Note: the PDK is modified. The flow below ran on IHP SG13G2 with a modified .lib file, in which the cells' delays, pin capacitances and power were randomly rescaled. The results are therefore not those of the original IHP SG13G2. The other PDK files (.lef, .gds, wire RC) are unchanged.

File: config.mk
export PLATFORM = ihp-sg13g2
export DESIGN_NAME = fx_bus_bridge_flat
export DESIGN_NICKNAME = d
export VERILOG_FILES = /design/src/rtl/fx_bus_bridge_if.sv /design/src/rtl/fx_bus_bridge.sv /design/src/flat_wrapper.sv
export SDC_FILE = /design/constraint.sdc
export NUM_CORES = 1
export LEC_CHECK = 0
export BUFFER_PORTS_ARGS = -buffer_cell sg13g2_buf_2
export CAP_MARGIN = 25
export CORE_ASPECT_RATIO = 0.8
export CORE_MARGIN = 22
export CORE_UTILIZATION = 30
export CTS_BUF_LIST = sg13g2_buf_8 sg13g2_buf_16
export CTS_CLUSTER_DIAMETER = 100
export DETAILED_ROUTE_END_ITERATION = 8
export GPL_TIMING_DRIVEN = 1
export LIB_FILES = /design/modified/sg13g2_stdcell_typ_1p20V_25C.lib
export PLACE_DENSITY = 0.52
export REMOVE_ABC_BUFFERS = 1
export SYNTH_ARGS = -nofsm -noshare
export SYNTH_HDL_FRONTEND = slang
export SYNTH_SLANG_ARGS = --single-unit
export TNS_END_PERCENT = 10
File: constraint.sdc
create_clock -name clk_sys -period 1.75 [get_ports clk_sys]
set_clock_uncertainty 0.15 [all_clocks]
set_input_delay 0.175 -clock clk_sys [delete_from_list [all_inputs] [get_ports clk_sys]]
set_output_delay 0.175 -clock clk_sys [all_outputs]
set_load 0.02 [all_outputs]
File: src/rtl/fx_bus_bridge_if.sv
// Command-side and fx-bus signal bundle for fx_bus_bridge.
// The master modport is the bridge's own view; slave is the environment's view.
interface fx_bus_bridge_if #(
   parameter int unsigned MOD_W  = 6,
   parameter int unsigned ADDR_W = 8,
   parameter int unsigned DATA_W = 8
);
   localparam int unsigned FXA_W = 2 + MOD_W + ADDR_W;

   logic [MOD_W+1:0]  i_cmdl_mod;
   logic [ADDR_W-1:0] i_cmdl_addr;
   logic [DATA_W-1:0] i_cmdl_data;
   logic              i_cmdl_vld;
   logic              o_cmdl_rdy;
   logic              o_cmd_err;
   logic [DATA_W-1:0] o_cmdl_q;
   logic              o_cmdl_q_vld;
   logic [FXA_W-1:0]  o_fx_waddr;
   logic              o_fx_wr;
   logic [DATA_W-1:0] o_fx_data;
   logic              o_fx_rd;
   logic [FXA_W-1:0]  o_fx_raddr;
   logic [DATA_W-1:0] i_fx_q;

   modport master (
      input  i_cmdl_mod, i_cmdl_addr, i_cmdl_data, i_cmdl_vld, i_fx_q,
      output o_cmdl_rdy, o_cmd_err, o_cmdl_q, o_cmdl_q_vld,
      output o_fx_waddr, o_fx_wr, o_fx_data, o_fx_rd, o_fx_raddr
   );

   modport slave (
      output i_cmdl_mod, i_cmdl_addr, i_cmdl_data, i_cmdl_vld, i_fx_q,
      input  o_cmdl_rdy, o_cmd_err, o_cmdl_q, o_cmdl_q_vld,
      input  o_fx_waddr, o_fx_wr, o_fx_data, o_fx_rd, o_fx_raddr
   );
endinterface

File: src/rtl/fx_bus_bridge.sv
// Command-line to fx register bus bridge: command FIFO feeding a one-command-at-a-time
// strobe issuer, with fixed-latency read return.
module fx_bus_bridge #(
   parameter int unsigned MOD_W      = 6,
   parameter int unsigned ADDR_W     = 8,
   parameter int unsigned DATA_W     = 8,
   parameter int unsigned FIFO_DEPTH = 4,
   parameter int unsigned RD_LAT     = 1
) (
   input  logic             clk_sys,
   input  logic             rst_n,
   fx_bus_bridge_if.master  io_bus
);
   localparam int unsigned FXA_W = 2 + MOD_W + ADDR_W;
   localparam int unsigned PTR_W = $clog2(FIFO_DEPTH);
   localparam int unsigned ENT_W = 1 + MOD_W + ADDR_W + DATA_W;
   localparam logic [PTR_W:0] FULL_CNT = (PTR_W+1)'(FIFO_DEPTH);

   typedef enum logic [1:0] {StIdle, StIssueWr, StIssueRd, StRdWait} state_e;

   logic [ENT_W-1:0]  r_mem [FIFO_DEPTH];
   logic [PTR_W-1:0]  r_wptr, r_rptr;
   logic [PTR_W:0]    r_count;
   logic              r_rdy, r_cmd_err;
   state_e            r_state;
   logic [3:0]        r_cnt;
   logic              r_fx_wr, r_fx_rd;
   logic [FXA_W-1:0]  r_fx_addr;
   logic [DATA_W-1:0] r_fx_data, r_q;
   logic              r_q_vld;

   logic [1:0]        w_op;
   logic              w_legal, w_push, w_pop, w_empty, w_head_wr;
   logic [ENT_W-1:0]  w_head;
   logic [PTR_W:0]    w_count_d;
   state_e            w_state_d;
   logic              w_fx_wr_d, w_fx_rd_d, w_q_vld_d;
   logic [FXA_W-1:0]  w_fx_addr_d;
   logic [DATA_W-1:0] w_fx_data_d, w_q_d;
   logic [3:0]        w_cnt_d;

   assign w_op      = io_bus.i_cmdl_mod[MOD_W+1:MOD_W];
   assign w_legal   = (w_op == 2'b10) || (w_op == 2'b00);
   assign w_push    = io_bus.i_cmdl_vld & r_rdy & w_legal;
   assign w_empty   = (r_count == '0);
   assign w_head    = r_mem[r_rptr];
   assign w_head_wr = w_head[ENT_W-1];
   assign w_count_d = r_count + {{PTR_W{1'b0}}, w_push} - {{PTR_W{1'b0}}, w_pop};

   // Entry layout: {is_write, mod_id, addr, data}
   always_ff @(posedge clk_sys) begin
      if (w_push) begin
         r_mem[r_wptr] <= {w_op[1], io_bus.i_cmdl_mod[MOD_W-1:0], io_bus.i_cmdl_addr,
                           io_bus.i_cmdl_data};
      end
   end

   always_ff @(posedge clk_sys or negedge rst_n) begin
      if (!rst_n) begin
         r_wptr    <= '0;
         r_rptr    <= '0;
         r_count   <= '0;
         r_rdy     <= 1'b1;
         r_cmd_err <= 1'b0;
         r_state   <= StIdle;
         r_cnt     <= '0;
         r_fx_wr   <= 1'b0;
         r_fx_rd   <= 1'b0;
         r_fx_addr <= '0;
         r_fx_data <= '0;
         r_q       <= '0;
         r_q_vld   <= 1'b0;
      end else begin
         if (w_push) r_wptr <= r_wptr + 1'b1;
         if (w_pop)  r_rptr <= r_rptr + 1'b1;
         r_count   <= w_count_d;
         r_rdy     <= (w_count_d != FULL_CNT);
         r_cmd_err <= io_bus.i_cmdl_vld & (~w_legal | ~r_rdy);
         r_state   <= w_state_d;
         r_cnt     <= w_cnt_d;
         r_fx_wr   <= w_fx_wr_d;
         r_fx_rd   <= w_fx_rd_d;
         r_fx_addr <= w_fx_addr_d;
         r_fx_data <= w_fx_data_d;
         r_q       <= w_q_d;
         r_q_vld   <= w_q_vld_d;
      end
   end

   always_comb begin
      w_state_d = r_state;
      w_pop     = 1'b0;
      unique case (r_state)
         StIdle: begin
            if (!w_empty) begin
               w_pop     = 1'b1;
               w_state_d = w_head_wr ? StIssueWr : StIssueRd;
            end
         end
         StIssueWr: begin
            if (!w_empty && w_head_wr) w_pop = 1'b1;
            else                       w_state_d = StIdle;
         end
         StIssueRd: w_state_d = StRdWait;
         StRdWait:  if (r_cnt == '0) w_state_d = StIdle;
         default:   w_state_d = StIdle;
      endcase
   end

   always_comb begin
      w_fx_wr_d   = w_pop & w_head_wr;
      w_fx_rd_d   = w_pop & ~w_head_wr;
      w_fx_addr_d = w_pop ? {2'b00, w_head[DATA_W+ADDR_W +: MOD_W], w_head[DATA_W +: ADDR_W]}
                          : '0;
      w_fx_data_d = (w_pop & w_head_wr) ? w_head[DATA_W-1:0] : '0;
      w_cnt_d     = r_cnt;
      w_q_vld_d   = 1'b0;
      w_q_d       = r_q;
      if (r_state == StIssueRd) begin
         w_cnt_d = 4'(RD_LAT - 1);
      end else if (r_state == StRdWait) begin
         if (r_cnt == '0) begin
            w_q_vld_d = 1'b1;
            w_q_d     = io_bus.i_fx_q;
         end else begin
            w_cnt_d = r_cnt - 4'd1;
         end
      end
   end

   assign io_bus.o_cmdl_rdy   = r_rdy;
   assign io_bus.o_cmd_err    = r_cmd_err;
   assign io_bus.o_cmdl_q     = r_q;
   assign io_bus.o_cmdl_q_vld = r_q_vld;
   assign io_bus.o_fx_wr      = r_fx_wr;
   assign io_bus.o_fx_rd      = r_fx_rd;
   assign io_bus.o_fx_waddr   = r_fx_wr ? r_fx_addr : '0;
   assign io_bus.o_fx_raddr   = r_fx_rd ? r_fx_addr : '0;
   assign io_bus.o_fx_data    = r_fx_data;
endmodule

File: src/flat_wrapper.sv
// flat-port wrapper written by rule: the top's interface ports become plain ports
module fx_bus_bridge_flat 
#(
   parameter int unsigned MOD_W      = 6,
   parameter int unsigned ADDR_W     = 8,
   parameter int unsigned DATA_W     = 8,
   parameter int unsigned FIFO_DEPTH = 4,
   parameter int unsigned RD_LAT     = 1
)
  (clk_sys, rst_n, io_bus_i_cmdl_mod, io_bus_i_cmdl_addr, io_bus_i_cmdl_data, io_bus_i_cmdl_vld, io_bus_i_fx_q, io_bus_o_cmdl_rdy, io_bus_o_cmd_err, io_bus_o_cmdl_q, io_bus_o_cmdl_q_vld, io_bus_o_fx_waddr, io_bus_o_fx_wr, io_bus_o_fx_data, io_bus_o_fx_rd, io_bus_o_fx_raddr);
  fx_bus_bridge_if #(.MOD_W(MOD_W), .ADDR_W(ADDR_W), .DATA_W(DATA_W)) io_bus_i ();
  input  logic clk_sys;
  input  logic rst_n;
  input wire logic [$bits(io_bus_i.i_cmdl_mod)-1:0] io_bus_i_cmdl_mod;
  input wire logic [$bits(io_bus_i.i_cmdl_addr)-1:0] io_bus_i_cmdl_addr;
  input wire logic [$bits(io_bus_i.i_cmdl_data)-1:0] io_bus_i_cmdl_data;
  input wire logic [$bits(io_bus_i.i_cmdl_vld)-1:0] io_bus_i_cmdl_vld;
  input wire logic [$bits(io_bus_i.i_fx_q)-1:0] io_bus_i_fx_q;
  output wire logic [$bits(io_bus_i.o_cmdl_rdy)-1:0] io_bus_o_cmdl_rdy;
  output wire logic [$bits(io_bus_i.o_cmd_err)-1:0] io_bus_o_cmd_err;
  output wire logic [$bits(io_bus_i.o_cmdl_q)-1:0] io_bus_o_cmdl_q;
  output wire logic [$bits(io_bus_i.o_cmdl_q_vld)-1:0] io_bus_o_cmdl_q_vld;
  output wire logic [$bits(io_bus_i.o_fx_waddr)-1:0] io_bus_o_fx_waddr;
  output wire logic [$bits(io_bus_i.o_fx_wr)-1:0] io_bus_o_fx_wr;
  output wire logic [$bits(io_bus_i.o_fx_data)-1:0] io_bus_o_fx_data;
  output wire logic [$bits(io_bus_i.o_fx_rd)-1:0] io_bus_o_fx_rd;
  output wire logic [$bits(io_bus_i.o_fx_raddr)-1:0] io_bus_o_fx_raddr;
  assign io_bus_i.i_cmdl_mod = io_bus_i_cmdl_mod;
  assign io_bus_i.i_cmdl_addr = io_bus_i_cmdl_addr;
  assign io_bus_i.i_cmdl_data = io_bus_i_cmdl_data;
  assign io_bus_i.i_cmdl_vld = io_bus_i_cmdl_vld;
  assign io_bus_i.i_fx_q = io_bus_i_fx_q;
  assign io_bus_o_cmdl_rdy = io_bus_i.o_cmdl_rdy;
  assign io_bus_o_cmd_err = io_bus_i.o_cmd_err;
  assign io_bus_o_cmdl_q = io_bus_i.o_cmdl_q;
  assign io_bus_o_cmdl_q_vld = io_bus_i.o_cmdl_q_vld;
  assign io_bus_o_fx_waddr = io_bus_i.o_fx_waddr;
  assign io_bus_o_fx_wr = io_bus_i.o_fx_wr;
  assign io_bus_o_fx_data = io_bus_i.o_fx_data;
  assign io_bus_o_fx_rd = io_bus_i.o_fx_rd;
  assign io_bus_o_fx_raddr = io_bus_i.o_fx_raddr;
  fx_bus_bridge #(.MOD_W(MOD_W), .ADDR_W(ADDR_W), .DATA_W(DATA_W), .FIFO_DEPTH(FIFO_DEPTH), .RD_LAT(RD_LAT)) u_core (.clk_sys(clk_sys), .rst_n(rst_n), .io_bus(io_bus_i));
endmodule
File: ihp-sg13g2_excerpts/config.mk
# Excerpt of ihp-sg13g2/config.mk
# The design's config.mk overrides what is set with ?=.
export DONT_USE_CELLS += \
sg13g2_lgcp_1 \
sg13g2_sighold \
sg13g2_slgcp_1 \
sg13g2_dfrbp_2
export MIN_ROUTING_LAYER    ?= Metal2
export MAX_ROUTING_LAYER    ?= Metal5
File: ihp-sg13g2_excerpts/tech.lef
# Excerpt of ihp-sg13g2/lef/sg13g2_tech.lef
LAYER Metal2
  TYPE ROUTING ;
  DIRECTION VERTICAL ;
  PITCH 0.48 ;
  WIDTH 0.20 ;
END Metal2
LAYER Metal3
  TYPE ROUTING ;
  DIRECTION HORIZONTAL ;
  PITCH 0.42 ;
  WIDTH 0.20 ;
END Metal3
LAYER Metal4
  TYPE ROUTING ;
  DIRECTION VERTICAL ;
  PITCH 0.48 ;
  WIDTH 0.20 ;
END Metal4
LAYER Metal5
  TYPE ROUTING ;
  DIRECTION HORIZONTAL ;
  PITCH 0.42 ;
  WIDTH 0.20 ;
END Metal5
# Excerpt of ihp-sg13g2/lef/sg13g2_stdcell.lef
SITE CoreSite
  CLASS CORE ;
  SIZE 0.48 BY 3.78 ;
END CoreSite
File: ihp-sg13g2_excerpts/setRC.tcl
# Excerpt of ihp-sg13g2/setRC.tcl
# kohm/um and pF/um, for estimates until the routed wires are extracted.
set_layer_rc -layer Metal2 -resistance 2.53519E-03 -capacitance 1.69121E-04
set_layer_rc -layer Metal3 -resistance 1.54329E-03 -capacitance 1.82832E-04
set_layer_rc -layer Metal4 -resistance 6.31424E-04 -capacitance 1.66454E-04
set_layer_rc -layer Metal5 -resistance 6.84051E-04 -capacitance 8.57431E-05
set_wire_rc -signal -resistance 2.07259E-03 -capacitance 1.73072E-04
set_wire_rc -clock -resistance 2.48603E-03 -capacitance 1.44812E-04
File: ihp-sg13g2_excerpts/modified/cells.lib
/* modified .lib: these are not the original PDK's values */
/* Excerpt of the modified library that the flow read. Cells: for some kinds of gate, the type with
   the most instances after synthesis (run 1). Some cells of the worst setup path after synthesis
   (run 1) are included. Delay tables are given for some arcs of that path, cut to the rows and
   columns near its slews and loads. Where several tables fit an arc's edges, the slowest sets its
   delay; tables that set no delay on this path are left out. The other tables are samples, cut to
   their first index points. Everything else is left out. */
/* /design/modified/sg13g2_stdcell_typ_1p20V_25C.lib (modified) */
library (sg13g2_stdcell_typ_1p20V_25C) {
  delay_model : table_lookup;
  capacitive_load_unit (1,pf);
  leakage_power_unit : "1pW";
  time_unit : "1ns";
  voltage_unit : "1V";
  nom_voltage : 1.2;
  power_lut_template (POWER_7x7ds1) {
    variable_1 : input_transition_time;
    variable_2 : total_output_net_capacitance;
  }
  lu_table_template (TIMING_DELAY_7x7ds1) {
    variable_1 : input_net_transition;
    variable_2 : total_output_net_capacitance;
  }
  power_lut_template (passive_POWER_7x1ds1) {
    variable_1 : input_transition_time;
  }
  cell (sg13g2_a22oi_1) {
    area : 10.8486;
    cell_leakage_power : 158.306;
    pin (Y) {
      direction : "output";
      function : "!((A1*A2)+(B1*B2))";
      max_capacitance : 0.3;
      timing () {
        related_pin : "A1";
        timing_sense : negative_unate;
        timing_type : combinational;
        cell_rise (TIMING_DELAY_7x7ds1) {
          index_1 ("0.0186, 0.0966, 0.174");
          index_2 ("0.001, 0.0234, 0.039");
          values ( \
            "0.0767869, 0.263481, 0.391552", \
            "0.11648, 0.310776, 0.439376", \
            "0.140084, 0.350142, 0.479893" \
          );
        }
      }
    }
    pin (A1) {
      direction : "input";
      capacitance : 0.00232771;
    }
    pin (A2) {
      direction : "input";
      capacitance : 0.00232177;
    }
    pin (B1) {
      direction : "input";
      capacitance : 0.0022784;
    }
    pin (B2) {
      direction : "input";
      capacitance : 0.00226154;
    }
  }
  cell (sg13g2_and2_1) {
    area : 9.072;
    cell_leakage_power : 280.724;
    pin (X) {
      direction : "output";
      function : "(A*B)";
      max_capacitance : 0.3;
      timing () {
        related_pin : "A";
        timing_sense : positive_unate;
        timing_type : combinational;
        cell_rise (TIMING_DELAY_7x7ds1) {
          index_1 ("0.0186, 0.0966, 0.174");
          index_2 ("0.001, 0.0234");
          values ( \
            "0.0556899, 0.113469", \
            "0.0827292, 0.141326", \
            "0.100473, 0.159764" \
          );
        }
      }
      internal_power () {
        related_pin : "B";
        rise_power (POWER_7x7ds1) {
          index_1 ("0.0186, 0.0966");
          index_2 ("0.001, 0.0234");
          values ( \
            "0.00397314, 0.00417777", \
            "0.00384779, 0.00403098" \
          );
        }
      }
    }
    pin (A) {
      direction : "input";
      capacitance : 0.00223745;
    }
    pin (B) {
      direction : "input";
      capacitance : 0.00223179;
    }
  }
  cell (sg13g2_buf_1) {
    area : 7.2576;
    cell_leakage_power : 182.023;
    pin (X) {
      direction : "output";
      function : "A";
      max_capacitance : 0.3;
      timing () {
        related_pin : "A";
        timing_sense : positive_unate;
        timing_type : combinational;
        cell_rise (TIMING_DELAY_7x7ds1) {
          index_1 ("0.0186, 0.0966");
          index_2 ("0.0648, 0.108");
          values ( \
            "0.260825, 0.396595", \
            "0.2991, 0.435077" \
          );
        }
      }
    }
    pin (A) {
      direction : "input";
      capacitance : 0.00239919;
    }
  }
  cell (sg13g2_buf_8) {
    area : 23.5872;
    pin (X) {
      direction : "output";
      function : "A";
      max_capacitance : 2.4;
      timing () {
        related_pin : "A";
        timing_sense : positive_unate;
        timing_type : combinational;
        cell_rise (TIMING_DELAY_7x7ds1) {
          index_1 ("0.0186, 0.0966");
          index_2 ("0.001, 0.1872");
          values ( \
            "0.0631336, 0.145443", \
            "0.105857, 0.189495" \
          );
        }
      }
    }
    pin (A) {
      direction : "input";
      capacitance : 0.00907973;
    }
  }
  cell (sg13g2_dfrbpq_1) {
    area : 48.9888;
    cell_leakage_power : 1046.56;
    pin (Q) {
      direction : "output";
      function : "IQ";
      max_capacitance : 0.3;
      timing () {
        related_pin : "CLK";
        timing_sense : non_unate;
        timing_type : rising_edge;
        cell_rise (TIMING_DELAY_7x7ds1) {
          index_1 ("0.0186, 0.0966, 0.174");
          index_2 ("0.001, 0.0234, 0.039");
          values ( \
            "0.139118, 0.197185, 0.235736", \
            "0.172556, 0.231135, 0.269789", \
            "0.195401, 0.253873, 0.292517" \
          );
        }
      }
    }
    pin (CLK) {
      direction : "input";
      capacitance : 0.00207726;
      internal_power () {
        rise_power (passive_POWER_7x1ds1) {
          index_1 ("0.0186, 0.0966");
          values ( \
            "0.00684902, 0.00660951" \
          );
        }
      }
    }
    pin (D) {
      direction : "input";
      capacitance : 0.00106471;
    }
    pin (RESET_B) {
      direction : "input";
      capacitance : 0.00381499;
    }
    ff (IQ,IQN) {
      clear : "RESET_B'";
      clocked_on : "CLK";
      next_state : "D";
    }
  }
  cell (sg13g2_inv_1) {
    area : 5.4432;
    cell_leakage_power : 73.7137;
    pin (Y) {
      direction : "output";
      function : "!(A)";
      max_capacitance : 0.3;
      timing () {
        related_pin : "A";
        timing_sense : negative_unate;
        timing_type : combinational;
        cell_rise (TIMING_DELAY_7x7ds1) {
          index_1 ("0.0186, 0.0966");
          index_2 ("0.001, 0.0234, 0.039");
          values ( \
            "0.0269398, 0.111215, 0.167859", \
            "0.0521818, 0.166866, 0.225768" \
          );
        }
      }
    }
    pin (A) {
      direction : "input";
      capacitance : 0.00278143;
    }
  }
  cell (sg13g2_mux2_1) {
    area : 18.144;
    cell_leakage_power : 238.949;
    pin (X) {
      direction : "output";
      function : "(!S*A0)+(S*A1)";
      max_capacitance : 0.3;
      internal_power () {
        related_pin : "S";
        rise_power (POWER_7x7ds1) {
          index_1 ("0.0186, 0.0966, 0.174");
          index_2 ("0.001, 0.0234");
          values ( \
            "0.00580913, 0.00605272", \
            "0.00575068, 0.00598191", \
            "0.00573071, 0.00591663" \
          );
        }
      }
    }
    pin (A0) {
      direction : "input";
      capacitance : 0.00280836;
    }
    pin (A1) {
      direction : "input";
      capacitance : 0.00291346;
    }
    pin (S) {
      direction : "input";
      capacitance : 0.00510081;
    }
  }
  cell (sg13g2_mux4_1) {
    area : 38.1024;
    pin (X) {
      direction : "output";
      function : "(A0*(!S0*!S1))+(A1*(S0*!S1))+(A2*(!S0*S1))+(A3*(S0*S1))";
      max_capacitance : 0.3;
      timing () {
        related_pin : "S0";
        timing_sense : negative_unate;
        timing_type : combinational;
        when : "(A2 * !A3 * S1)";
        cell_fall (TIMING_DELAY_7x7ds1) {
          index_1 ("0.3294, 0.6408");
          index_2 ("0.001, 0.0234");
          values ( \
            "0.2731, 0.347182", \
            "0.324179, 0.398508" \
          );
        }
      }
    }
    pin (A0) {
      direction : "input";
      capacitance : 0.00281022;
    }
    pin (A1) {
      direction : "input";
      capacitance : 0.00278734;
    }
    pin (A2) {
      direction : "input";
      capacitance : 0.00280886;
    }
    pin (A3) {
      direction : "input";
      capacitance : 0.00287124;
    }
    pin (S0) {
      direction : "input";
      capacitance : 0.00833127;
    }
    pin (S1) {
      direction : "input";
      capacitance : 0.00506823;
    }
  }
  cell (sg13g2_nand2_1) {
    area : 7.2576;
    cell_leakage_power : 160.054;
    pin (Y) {
      direction : "output";
      function : "!(A*B)";
      max_capacitance : 0.3;
      timing () {
        related_pin : "A";
        timing_sense : negative_unate;
        timing_type : combinational;
        cell_rise (TIMING_DELAY_7x7ds1) {
          index_1 ("0.0186, 0.0966");
          index_2 ("0.001, 0.0234");
          values ( \
            "0.0293062, 0.11205", \
            "0.0563802, 0.167072" \
          );
        }
      }
    }
    pin (A) {
      direction : "input";
      capacitance : 0.00216445;
    }
    pin (B) {
      direction : "input";
      capacitance : 0.00223359;
    }
  }
  cell (sg13g2_nor2b_1) {
    area : 9.072;
    cell_leakage_power : 179.756;
    pin (Y) {
      direction : "output";
      function : "!(A+!B_N)";
      max_capacitance : 0.3;
      timing () {
        related_pin : "B_N";
        timing_sense : positive_unate;
        timing_type : combinational;
        cell_fall (TIMING_DELAY_7x7ds1) {
          index_1 ("0.0186, 0.0966");
          index_2 ("0.001, 0.0234");
          values ( \
            "0.0559823, 0.107273", \
            "0.0877076, 0.14012" \
          );
        }
      }
    }
    pin (A) {
      direction : "input";
      capacitance : 0.00242649;
    }
    pin (B_N) {
      direction : "input";
      capacitance : 0.00188072;
    }
  }
  cell (sg13g2_o21ai_1) {
    area : 9.072;
    cell_leakage_power : 188.694;
    pin (Y) {
      direction : "output";
      function : "!((A1+A2)*B1)";
      max_capacitance : 0.3;
      timing () {
        related_pin : "A1";
        timing_sense : negative_unate;
        timing_type : combinational;
        cell_rise (TIMING_DELAY_7x7ds1) {
          index_1 ("0.0186, 0.0966");
          index_2 ("0.001, 0.0234");
          values ( \
            "0.0768677, 0.257171", \
            "0.109651, 0.294437" \
          );
        }
      }
    }
    pin (A1) {
      direction : "input";
      capacitance : 0.00340527;
    }
    pin (A2) {
      direction : "input";
      capacitance : 0.00337401;
    }
    pin (B1) {
      direction : "input";
      capacitance : 0.00324173;
    }
  }
  cell (sg13g2_or2_1) {
    area : 9.072;
    cell_leakage_power : 119.491;
    pin (X) {
      direction : "output";
      function : "(A+B)";
      max_capacitance : 0.3;
      timing () {
        related_pin : "A";
        timing_sense : positive_unate;
        timing_type : combinational;
        cell_rise (TIMING_DELAY_7x7ds1) {
          index_1 ("0.0186, 0.0966, 0.174");
          index_2 ("0.001, 0.0234");
          values ( \
            "0.0715857, 0.155373", \
            "0.118784, 0.203236", \
            "0.149221, 0.234777" \
          );
        }
      }
    }
    pin (A) {
      direction : "input";
      capacitance : 0.00249344;
    }
    pin (B) {
      direction : "input";
      capacitance : 0.00232009;
    }
  }
  cell (sg13g2_tiehi) {
    area : 7.2576;
    cell_leakage_power : 80.1312;
    pin (L_HI) {
      direction : "output";
      function : "1";
    }
  }
  cell (sg13g2_xnor2_1) {
    area : 14.5152;
    cell_leakage_power : 210.348;
    pin (Y) {
      direction : "output";
      function : "!(A^B)";
      max_capacitance : 0.3;
      timing () {
        related_pin : "A";
        timing_sense : non_unate;
        timing_type : combinational;
        cell_rise (TIMING_DELAY_7x7ds1) {
          index_1 ("0.0186, 0.0966, 0.174");
          index_2 ("0.001, 0.0234");
          values ( \
            "0.0658193, 0.225562", \
            "0.0991447, 0.264485", \
            "0.119847, 0.298104" \
          );
        }
      }
    }
    pin (A) {
      direction : "input";
      capacitance : 0.0053407;
    }
    pin (B) {
      direction : "input";
      capacitance : 0.00483389;
    }
  }
}
Results with the modified .lib:
# ---- The excerpt's cells in the synthesized netlist (run 1)
# lib_cell n total_area_um2
set synth_cells_by_type {}
lappend synth_cells_by_type {dfrbpq_1 140 6858.4}
lappend synth_cells_by_type {mux2_1 101 1832.5}
lappend synth_cells_by_type {and2_1 30 272.2}
lappend synth_cells_by_type {nor2b_1 24 217.7}
lappend synth_cells_by_type {mux4_1 23 876.4}
lappend synth_cells_by_type {buf_1 11 79.8}
lappend synth_cells_by_type {inv_1 11 59.9}
lappend synth_cells_by_type {o21ai_1 10 90.7}
lappend synth_cells_by_type {xnor2_1 6 87.1}
lappend synth_cells_by_type {nand2_1 5 36.3}
lappend synth_cells_by_type {a22oi_1 3 32.5}
lappend synth_cells_by_type {buf_8 2 47.2}
lappend synth_cells_by_type {or2_1 2 18.1}
lappend synth_cells_by_type {tiehi 1 7.3}
lappend synth_cells_by_type {{other types (17)} 48 513.5}
lappend synth_cells_by_type {{all cells} 417 11029.6}

# ---- Slew, load and delay along the worst setup path after synthesis (run 1)
# No wires, ideal clock.
dict set report synth_path_start {
  kind {flip-flop to flip-flop}
  launch_clk_at_ns 0.0000
}
# lib_cell arc edge_in_out in_slew_ns fanout output_load_pF arc_delay_ns
set synth_path_arcs {}
lappend synth_path_arcs {dfrbpq_1 {CLK -> Q} {rise -> rise} 0.0000 1 0.0092 0.1524}
lappend synth_path_arcs {buf_8 {A -> X} {rise -> rise} 0.0434 7 0.0478 0.0975}
lappend synth_path_arcs {buf_1 {A -> X} {rise -> rise} 0.0429 10 0.0947 0.3669}
lappend synth_path_arcs {mux4_1 {S0 -> X} {rise -> fall} 0.4425 1 0.0019 0.2945}
lappend synth_path_arcs {nor2b_1 {B_N -> Y} {fall -> fall} 0.0407 1 0.0011 0.0651}
dict set report synth_capture {
  t_arrival_ns 0.9764
  required_ns 1.4959
  path_slack_ns 0.5195
}

Results with the modified .lib:
==> results of run 1 <==
[cell type report]
cell class	instances	share of cell area, %
Clock buffer	49	10.3
Clock inverter	12	0.447
Inverter	11	0.409
Multi-Input combinational cell	234	25.8
Sequential cell	140	46.9
Tie cell	96	4.76
Timing Repair Buffer	160	11.4
[registers in the layout, indices dropped and copies added (netlist names), 2 cells and up]
name / flops
u_core.r_wptr: 2
u_core.r_state: 2
u_core.r_fx_addr: 14
u_core.r_cnt: 4
u_core.r_count: 3
u_core.r_rptr: 2
u_core.r_mem: 92
u_core.io_bus.o_cmdl_q: 8
u_core.io_bus.o_fx_data: 8
[placed cells by master, fill, tap and decap left out]
cell type      netlist  routed
dfrbpq_1           140     140
mux2_1             101     101
buf_2                9      92
tiehi                1      92
dlygate4sd3_1        0      35
buf_8                2      34
buf_1               11      31
and2_1              30      30
nor2b_1             24      24
inv_1               11      23
mux4_1              23      23
buf_16               0      16
o21ai_1             10      10
nor3_1               6       6
xnor2_1              6       6
nor2_1               5       5
nand2_1              5       5
tielo                1       4
a22oi_1              3       3
nand3_1              3       3
nor2_2               2       2
nand2_2              2       2
or2_1                2       2
nand3b_1             2       2
nand4_1              2       2
nor4_1               2       2
nand2b_2             1       1
and4_1               1       1
a21oi_1              1       1
nor3_2               1       1
nand2b_1             1       1
xor2_1               1       1
buf_4                8       1
[worst register-to-register path, delay by kind of cell (launching register included)]
kind / cells / stage delay [ps]
flip-flops: 1 / 200
multiplexers: 1 / 270
AND/OR/NAND/NOR: 3 / 460
buffers and inverters: 1 / 230
[cells by family after synthesis]
group	after synthesis	synth area share, %
flip-flops	140	62.2
multiplexers	124	24.6
AND/OR/NAND/NOR	89	7.52
buffers and inverters	41	3.49
AO/OA/AOI/OAI	14	1.20
XOR/XNOR	7	0.921
other	2	0.132
[per-layer routing]
layer | wire, um | part of all wire (%) | GRT usage, %
Metal2 | 10500 | 50 | 11.7
Metal3 | 10400 | 49 | 9.20
Metal4 | 181 | 0.86 | 0
Metal5 | 0 | 0 | 0
[how the worst min path moves through the flow]
stage	slack (ps)	depth (start not counted)	to
after CTS	110	1	u_core.r_cnt[3]
final	100	1	u_core.r_cnt[3]
after global placement	100	1	u_core.r_cnt[3]
after detailed placement	100	1	u_core.r_cnt[3]
after global routing	120	1	u_core.r_cnt[3]
after floorplan	80	1	u_core.r_cnt[3]
[power by group]
part	switching, uW	internal, uW	total [uW]
clock	1080	1500	2580
sequential	518	3950	4460
combinational	1190	1190	2380
[through the flow]
| step | total power, uW | util (%) |
|---|---|---|
| floorplan | 6020 | - |
| global placement | 6810 | 34.3 |
| detailed placement | 6880 | 34.3 |
| CTS | 9560 | 40.2 |
| global route | 10000 | 40.2 |
| finish | 9430 | 40.2 |
==> out/results.tsv, run 1 <==
metric	value	unit
slowest_delay	410	ps
drtIter0Drc	117	
reg2reg_from	u_core.r_rptr[0]	
antenna_left	0	
crit_chain	dlygate4sd3_1 -> buf_2 -> nor2_2 -> and2_1 -> nand2_2 -> or2_1 -> buf_2 -> mux2_1	
nets	727	
dp_cells	606	
p_leak	2.09	uW
via_per_inst	5.43	
final_hold_viol_count	0	
cp_num_buf_inv	3	
numPortBuffers	83	
fmaxAchievable	0.659	GHz
p_per_area	645	mW/mm^2
cp.depth	8	
cp.required	1920	ps
ctsHoldBuffers	35	
n_fill_cell	2153	
synth_top_area_share	62.2	%
critPathCapture	u_core.r_mem[1][1]	
status	finished with violations	
finalWorstSetupSlack	232	ps
start_util	30.3	%
rsz0062_at_grt	false	
place_ws	213	ps
cts_buffers	49	
die_h	216	um
postSynthAreaPerCell	26.5	um^2
cpMostUsedCell	buf_2	
antenna_found_initial	0	
worst_pin_slew	521	ps
synthFlopType	dfrbpq_1	
post_cts.repair.setup_buffers	0	
synth_top_cell_by_area	dfrbpq_1	
reg2reg_to	u_core.r_fx_addr[6]	
yosysWarnings	1	
ys_seq_area_share	62.2	%
cts_tree	built	
peakVddDrop	9.26	mV
cts_root_buf	buf_8	
num_antenna_cells	0	
cpLargestDelayFamily	buffers and inverters	
clock_latency	430	ps
grt_usage	5.16	%
worstSetupStartpoint	io_bus_i_cmdl_mod[6]	
drt_pre_antenna_iters	4	
path_class	in -> reg	
tapCellCount	0	
num_rows	45	
drv_cap	0	
seqCellArea	0.00686	mm^2
worstPathArrival	1690	ps
cp_slowest_cell	dlygate4sd3_1	
yosys_register_bits	140	
synthCells	417	
drv_fanout	1	
grt_max_degree	17	
pin_count	88	
slew_headroom	79.2	%
dr_total_vias	3809	
cts_num_sinks	140	
wl	21100	um
critPathCaptureType	flip-flop	
drc	0	
dp_hpwl	15800	um
finalCritPeriodShare	86.8	%
instances_no_fill	702	
setup_violations	0	
synth_area	0.0110	mm^2
cp-start-kind	primary input	
gp_congestion	0.521	
grt_first_pass_wirelength	31800	um
post_drt_wl_per_cell	30.0	um
clock_path_buffers	3	
clk_pin_slew	30	ps
drive_gt1_share	21.2	%
synthTopCellsByCount	140 x dfrbpq_1, 101 x mux2_1, 30 x and2_1, 24 x nor2b_1, 23 x mux4_1	
core-area	0.0364	mm^2
die-area	0.0557	mm^2
finalMaxSlewViolations	0	
violations	max-fanout violations	
die_x	258	um
ys_types	31	
reg2reg_slack	320	ps
worstHoldStart	u_core.r_cnt[3]	
place_area	0.0125	mm^2
gr-total-overflow	0	
final.setup.tns	0	ps
synth.most_common_cell	dfrbpq_1	
stdcell_area	0.0146	mm^2
multi_input_area	0.00377	mm^2
r2r_cells	5	
min_path_type	reg -> reg	
netlist_top_cells_area	dfrbpq_1 62%, mux2_1 17%, mux4_1 7.9%	
min_period	1520	ps
grt_pass1_vias	4267	
syn_to_final_growth	32.6	%
crit_fanout	8	
cts_resized	0	
hold_slack	101	ps
h-tree-depth	5	
(Power assumes the default switching activity.)
==> inputs of run 2 (changes only) <==
Settings changed: ABC_AREA set to 1.
Results with the modified .lib:
==> out/results.tsv, run 2 <==
metric	value	unit	change
status	finished with violations		
violations	max-fanout violations		
clock_path_buffers	3		unchanged
cts_num_sinks	140		unchanged
p_per_area	614	mW/mm^2	-4.7%
num_rows	46		+2.2%
final_common_cell	dfrbpq_1		
start_util	30.2	%	-0.11 points
core-area	0.0380	mm^2	+4.3%
dr_wl_metal3	10600	um	+2.2%
seq_power_share	45.8	%	-1.5 points
gr-total-overflow	0		unchanged
holdPathEnd	u_core.r_cnt[3]		
nets	1016		+40%
place_ws	107	ps	-106 ps
drv_cap	0		unchanged
drc	0		unchanged
drive_gt1_share	16.5	%	-4.7 points
top_register	u_core.r_mem		
drtIter0Drc	147		+26%
reg.largest.list	u_core.r_mem: 92 flops, u_core.r_fx_addr: 14 flops		
synth_area	0.0115	mm^2	+3.9%
antenna_found_initial	0		unchanged
synthFlopType	dfrbpq_1		
hold-path-cell-count	1		unchanged
synth_top_cell_by_area	dfrbpq_1		
die_h	219	um	+1.5%
drt_pre_antenna_iters	4		unchanged
slew_headroom	85.5	%	+6.3 points
grt_usage	5.29	%	+0.13 points
gp_congestion	0.507		-2.7%
synth.most_common_cell	dfrbpq_1		
numPortBuffers	83		unchanged
finalWorstSetupSlack	190	ps	-41.2 ps
worstHoldStart	u_core.r_cnt[3]		
cts_buffers	49		unchanged
largest_reg_flops	92		unchanged
synthCells	692		+66%
pin_count	88		unchanged
grt_pass1_vias	5407		+27%
slowest_delay	250	ps	-160 ps
yosysWarnings	1		unchanged
synth_top_area_share	59.8	%	-2.3 points
peakVddDrop	8.70	mV	-6.0%
r2r_cells	7		+2
dp_hpwl	16700	um	+5.9%
crit_chain	inv_1 -> buf_1 -> nor2_1 -> buf_2		
cp.required	1420	ps	-500 ps
yosys_register_bits	140		unchanged
clock_latency	430	ps	about the same
clk_pin_slew	20	ps	about the same
place_area	0.0130	mm^2	+4.3%
die_x	263	um	+1.6%
synthTopCellsByCount	140 x dfrbpq_1, 120 x a21oi_1, 103 x inv_1, 91 x o21ai_1, 86 x nor2_1		
cts_root_buf	buf_8		
cp_slowest_cell	inv_1		
antenna_left	0		unchanged
finalCritPeriodShare	89.1	%	+2.4 points
reg2reg_from	u_core.io_bus.o_cmdl_rdy		
swShare	34.0	%	+4.4 points
metal4_length	84	um	-54%
die-area	0.0574	mm^2	+3.2%
top_layer	Metal4		
rsz0062_at_grt	false		
fmaxAchievable	0.641	GHz	-2.6%
clkPwrFrac	28.0	%	+0.6 points
crit_fanout	8		unchanged
drv_fanout	1		unchanged
num_antenna_cells	0		unchanged
postLayoutCoreUtil	39.9	%	-0.26 points
min_period	1560	ps	+41.2 ps
wl_metal2	11400	um	+9.4%
post_drt_wl_per_cell	22.4	um	-25%
p_int	6140	uW	-7.5%
finalMaxSlewViolations	0		unchanged
final_hold_viol_count	0		unchanged
final_cell_mix	140 x dfrbpq_1, 120 x a21oi_1, 114 x inv_1		
ys_seq_area_share	59.8	%	-2.3 points
p_leak	2.16	uW	+3.3%
path_class	reg -> out		
dr_total_vias	4986		+31%
postSynthAreaPerCell	16.6	um^2	-37%
hold_slack	109	ps	+7.48 ps
worst_pin_slew	363	ps	-158 ps
syn_to_final_growth	32.2	%	
tapCellCount	0		unchanged
via_per_inst	5.03		-7.3%
grt_first_pass_wirelength	34700	um	+9.0%
wl	22200	um	+5.3%
grt_max_degree	17		unchanged
switching_power	3170	uW	+14%
reg2reg_to	u_core.r_mem[2][12]		
critPathCaptureType	output pin		
cp-start-kind	flip-flop		
ys_types	26		-16%
cts_tree	built		
h-tree-depth	5		unchanged
worstPathArrival	1230	ps	-460 ps
min_path_type	reg -> reg		
setup_violations	0		unchanged
reg2reg_slack	240	ps	-80 ps
netlist_top_cells_area	dfrbpq_1 60%, a21oi_1 9.5%, o21ai_1 7.2%		
pwr-share-comb	26.2	%	+1.0 points
stdcell_area	0.0152	mm^2	+3.6%
## run 2: changes by cell type in the layout (fill, tap and decap cells not counted), sizes merged, moves of 32 or more
cell / change
nand2: +40
inv: +95
buf: +32
nor2: +87
mux2: -92
o21ai: +81
a21oi: +119
## run 2: worst max-delay path: cells and delay by family (launching register included)
kind | cells | cell delay [ps]
buffers and inverters | 3 | 590
DFF | 1 | 150
and+or+nand+nor | 1 | 60
## run 2: layout make-up
| type | count | area [um^2] |
|---|---|---|
| Fill cell | 2383 | 22800 |
| Sequential cell | 140 | 6860 |
| Clock buffer | 49 | 1500 |
| Inverter | 106 | 591 |
| Timing Repair Buffer | 191 | 1890 |
| Clock inverter | 12 | 65.3 |
| Multi-Input combinational cell | 397 | 3550 |
| Tie cell | 96 | 697 |
## run 2: repair_timing
item,4_1_cts,5_1_grt
hold endpoints to repair,108,0
setup buffers,0,0
hold buffers,34,0
gates resized for setup,0,1
setup endpoints to repair,0,9
## run 2: per-layer routing
| metal | vias up | global-route usage, % |
|---|---|---|
| Metal1 | 2826 | - |
| Metal2 | 2144 | 11.6 |
| Metal3 | 16 | 9.68 |
| Metal4 | 0 | 0 |
| Metal5 | - | 0 |
## run 2: power by group through the flow
| stage | Sequential, uW | Clock [uW] | Combinational (uW) |
|---|---|---|---|
| finish | 4260 | 2610 | 2440 |
| global route | 4370 | 2820 | 2930 |
| CTS | 4280 | 2660 | 2510 |
| detailed placement | 4290 | 0 | 2460 |
| global placement | 4280 | 0 | 2450 |
| floorplan | 4350 | 0 | 1380 |
## run 2: how the worst max path moves through the flow
stage                                         from                    to  slack (ps)  cells after the start
after floorplan           u_core.io_bus.o_cmdl_rdy   u_core.r_mem[2][22]        -760                      4
after global placement        io_bus_i_cmdl_mod[6]   u_core.r_mem[2][12]         160                      8
after detailed placement      io_bus_i_cmdl_mod[6]   u_core.r_mem[2][12]         110                      8
after CTS                    u_core.io_bus.o_fx_wr  io_bus_o_fx_waddr[9]          70                      4
after global routing      u_core.io_bus.o_cmdl_rdy   u_core.r_mem[2][14]           6                      7
final                        u_core.io_bus.o_fx_rd  io_bus_o_fx_raddr[9]         190                      4
## run 2: logic make-up (layout without fill, tap and decap cells)
kind of cell           count (synthesis)  in the layout  synth area share, %
AO/OA/AOI/OAI                        213            213                 16.9
XOR/XNOR                               5              5                0.633
buffers and inverters                153            358                 9.07
flip-flops                           140            140                 59.8
multiplexers                           9              9                 1.42
other                                  2             96                0.127
AND/OR/NAND/NOR                      170            170                 12.0
## run 2: stage by stage
| step | cells | power, uW | TNS, ps |
|---|---|---|---|
| CTS | 991 | 9450 | 0 |
| detailed placement | 896 | 6750 | 0 |
| global route | 991 | 10100 | 0 |
| floorplan | 739 | 5730 | -45970 |
| finish | 991 | 9310 | 0 |
| global placement | 896 | 6730 | 0 |
==> inputs of run 3 (changes only) <==
==> constraint.sdc (replaced) <==
create_clock -name clk_sys -period 1.75 [get_ports clk_sys]
set_clock_uncertainty 0.15 [all_clocks]
set_input_delay 0.0875 -clock clk_sys [delete_from_list [all_inputs] [get_ports clk_sys]]
set_output_delay 0.0875 -clock clk_sys [all_outputs]
set_load 0.02 [all_outputs]
Results with the modified .lib:
==> out/results.tsv, run 3 (synthesis gave the netlist of run 2 again) <==
metric	value	unit	change
status	finished with violations		
violations	max-fanout violations		
grt_pass1_vias	5375		-0.59%
pin_count	88		unchanged
top_layer	Metal4		
drv_fanout	1		unchanged
worstPathArrival	1260	ps	+30 ps
drv_cap	0		unchanged
peakVddDrop	6.67	mV	-23%
finalMaxSlewViolations	0		unchanged
slew_headroom	87.1	%	+1.6 points
grt_first_pass_wirelength	34700	um	+0.15%
rsz0062_at_grt	false		
min_period	1500	ps	-58.5 ps
via_per_inst	4.99		-0.84%
top_register	u_core.r_mem		
dr_total_vias	4944		-0.84%
multi_input_area	0.00355	mm^2	unchanged
clock_path_buffers	3		unchanged
gp_congestion	0.504		-0.57%
dp_hpwl	17000	um	+2.0%
min_path_type	reg -> reg		
cts_tree	built		
die_x	263	um	unchanged
core-area	0.0380	mm^2	unchanged
cp.required	1510	ps	+90 ps
num_rows	46		unchanged
seqCellArea	0.00686	mm^2	unchanged
final_cell_mix	140 x dfrbpq_1, 120 x a21oi_1, 115 x inv_1		
die-area	0.0574	mm^2	unchanged
crit_fanout	8		unchanged
metal4_length	59	um	-30%
fmaxAchievable	0.666	GHz	+3.9%
cp_num_buf_inv	3		unchanged
cpLargestDelayFamily	buffers and inverters		
stdcell_area	0.0151	mm^2	about the same
tapCellCount	0		unchanged
drtIter0Drc	124		-16%
slowest_delay	250	ps	about the same
largest_reg_flops	92		unchanged
grt_usage	5.27	%	-0.015 points
hold_slack	104	ps	-5.03 ps
cp_slowest_cell	inv_1		
finalCritPeriodShare	85.8	%	-3.3 points
cp-start-kind	flip-flop		
die_h	219	um	unchanged
antenna_left	0		unchanged
cts_buffers	49		unchanged
critPathCaptureType	output pin		
reg2reg_slack	260	ps	+20 ps
h-tree-depth	5		unchanged
wl_metal2	11300	um	-1.5%
nets	1016		unchanged
clock_latency	430	ps	about the same
syn_to_final_growth	32.1	%	about the same
path_class	reg -> out		
final_common_cell	dfrbpq_1		
drc	0		unchanged
setup_violations	0		unchanged
worst_pin_slew	324	ps	-39.1 ps
grt_max_degree	17		unchanged
final.setup.tns	0	ps	unchanged
drt_pre_antenna_iters	4		unchanged
reg.largest.list	u_core.r_mem: 92 flops, u_core.r_fx_addr: 14 flops		
post_drt_wl_per_cell	22.5	um	+0.40%
antenna_found_initial	0		unchanged
wl	22300	um	+0.40%
cts_num_sinks	140		unchanged
drive_gt1_share	16.3	%	-0.20 points
clk_pin_slew	30	ps	about the same
gr-total-overflow	0		unchanged
p_leak	2.16	uW	-0.31%
cts_root_buf	buf_8		
n_fill_cell	2400		+0.71%
place_area	0.0130	mm^2	-0.32%
num_antenna_cells	0		unchanged
dr_wl_metal3	10900	um	+2.7%
final_hold_viol_count	0		unchanged
numPortBuffers	83		unchanged
crit_chain	inv_1 -> buf_1 -> nor2_1 -> buf_2		
start_util	30.2	%	unchanged
p_per_area	615	mW/mm^2	about the same
run 3: cell types whose count changed in the layout (fill, tap and decap cells not counted):
cell and delta:
buf_8 -2, inv_2 -1, inv_1 +1, dlygate4sd3_1 +1
buf_4 +2, buf_2 -1
run 3: path summary, 6_finish.rpt:
check | from | end | depth (start not counted)
worst max-delay path | u_core.io_bus.o_fx_wr | io_bus_o_fx_waddr[7] | 4
worst min-delay path | u_core.r_cnt[3] | u_core.r_cnt[3] | 1
worst max register to register | u_core.r_rptr[0] | u_core.io_bus.o_cmdl_rdy | 13
worst min register to register | u_core.r_cnt[3] | u_core.r_cnt[3] | 1
max in group asynchronous | rst_n | u_core.r_fx_addr[10] | 4
min in group asynchronous | rst_n | u_core.r_state[0] | 2
run 3: what timing repair did:
item | in CTS | in global routing
setup endpoints to repair | 0 | 47
endpoints found under the hold margin | 127 | 0
hold buffers | 35 | 0
gates resized for setup | 0 | 0
setup buffers | 0 | 1
run 3: layout make-up:
| class | count | area share (%) |
|---|---|---|
| Sequential cell | 140 | 45.3 |
| Timing Repair Buffer | 191 | 12.4 |
| Clock buffer | 49 | 9.93 |
| Tie cell | 96 | 4.60 |
| Clock inverter | 12 | 0.431 |
| Multi-Input combinational cell | 397 | 23.4 |
| Inverter | 106 | 3.89 |
run 3: through the flow:
stage                     cells  util (%)  setup WS [ps]  total power, uW
after global routing        991      39.9           77.2            10100
after floorplan             739         -           -758             5730
after CTS                   990      39.8           56.7             9460
final                       991      39.9            249             9310
after detailed placement    894      34.2           67.1             6750
after global placement      893      34.2            113             6720
run 3: power breakdown:
part	internal, uW	switching [uW]	total, uW
Sequential	3900	373	4280
Clock	1510	1100	2610
Combinational	733	1700	2430
run 3: routing by layer:
metal	track usage [%]	vias up
Metal5	0	-
Metal3	9.74	14
Metal4	0	0
Metal1	-	2825
Metal2	11.5	2105
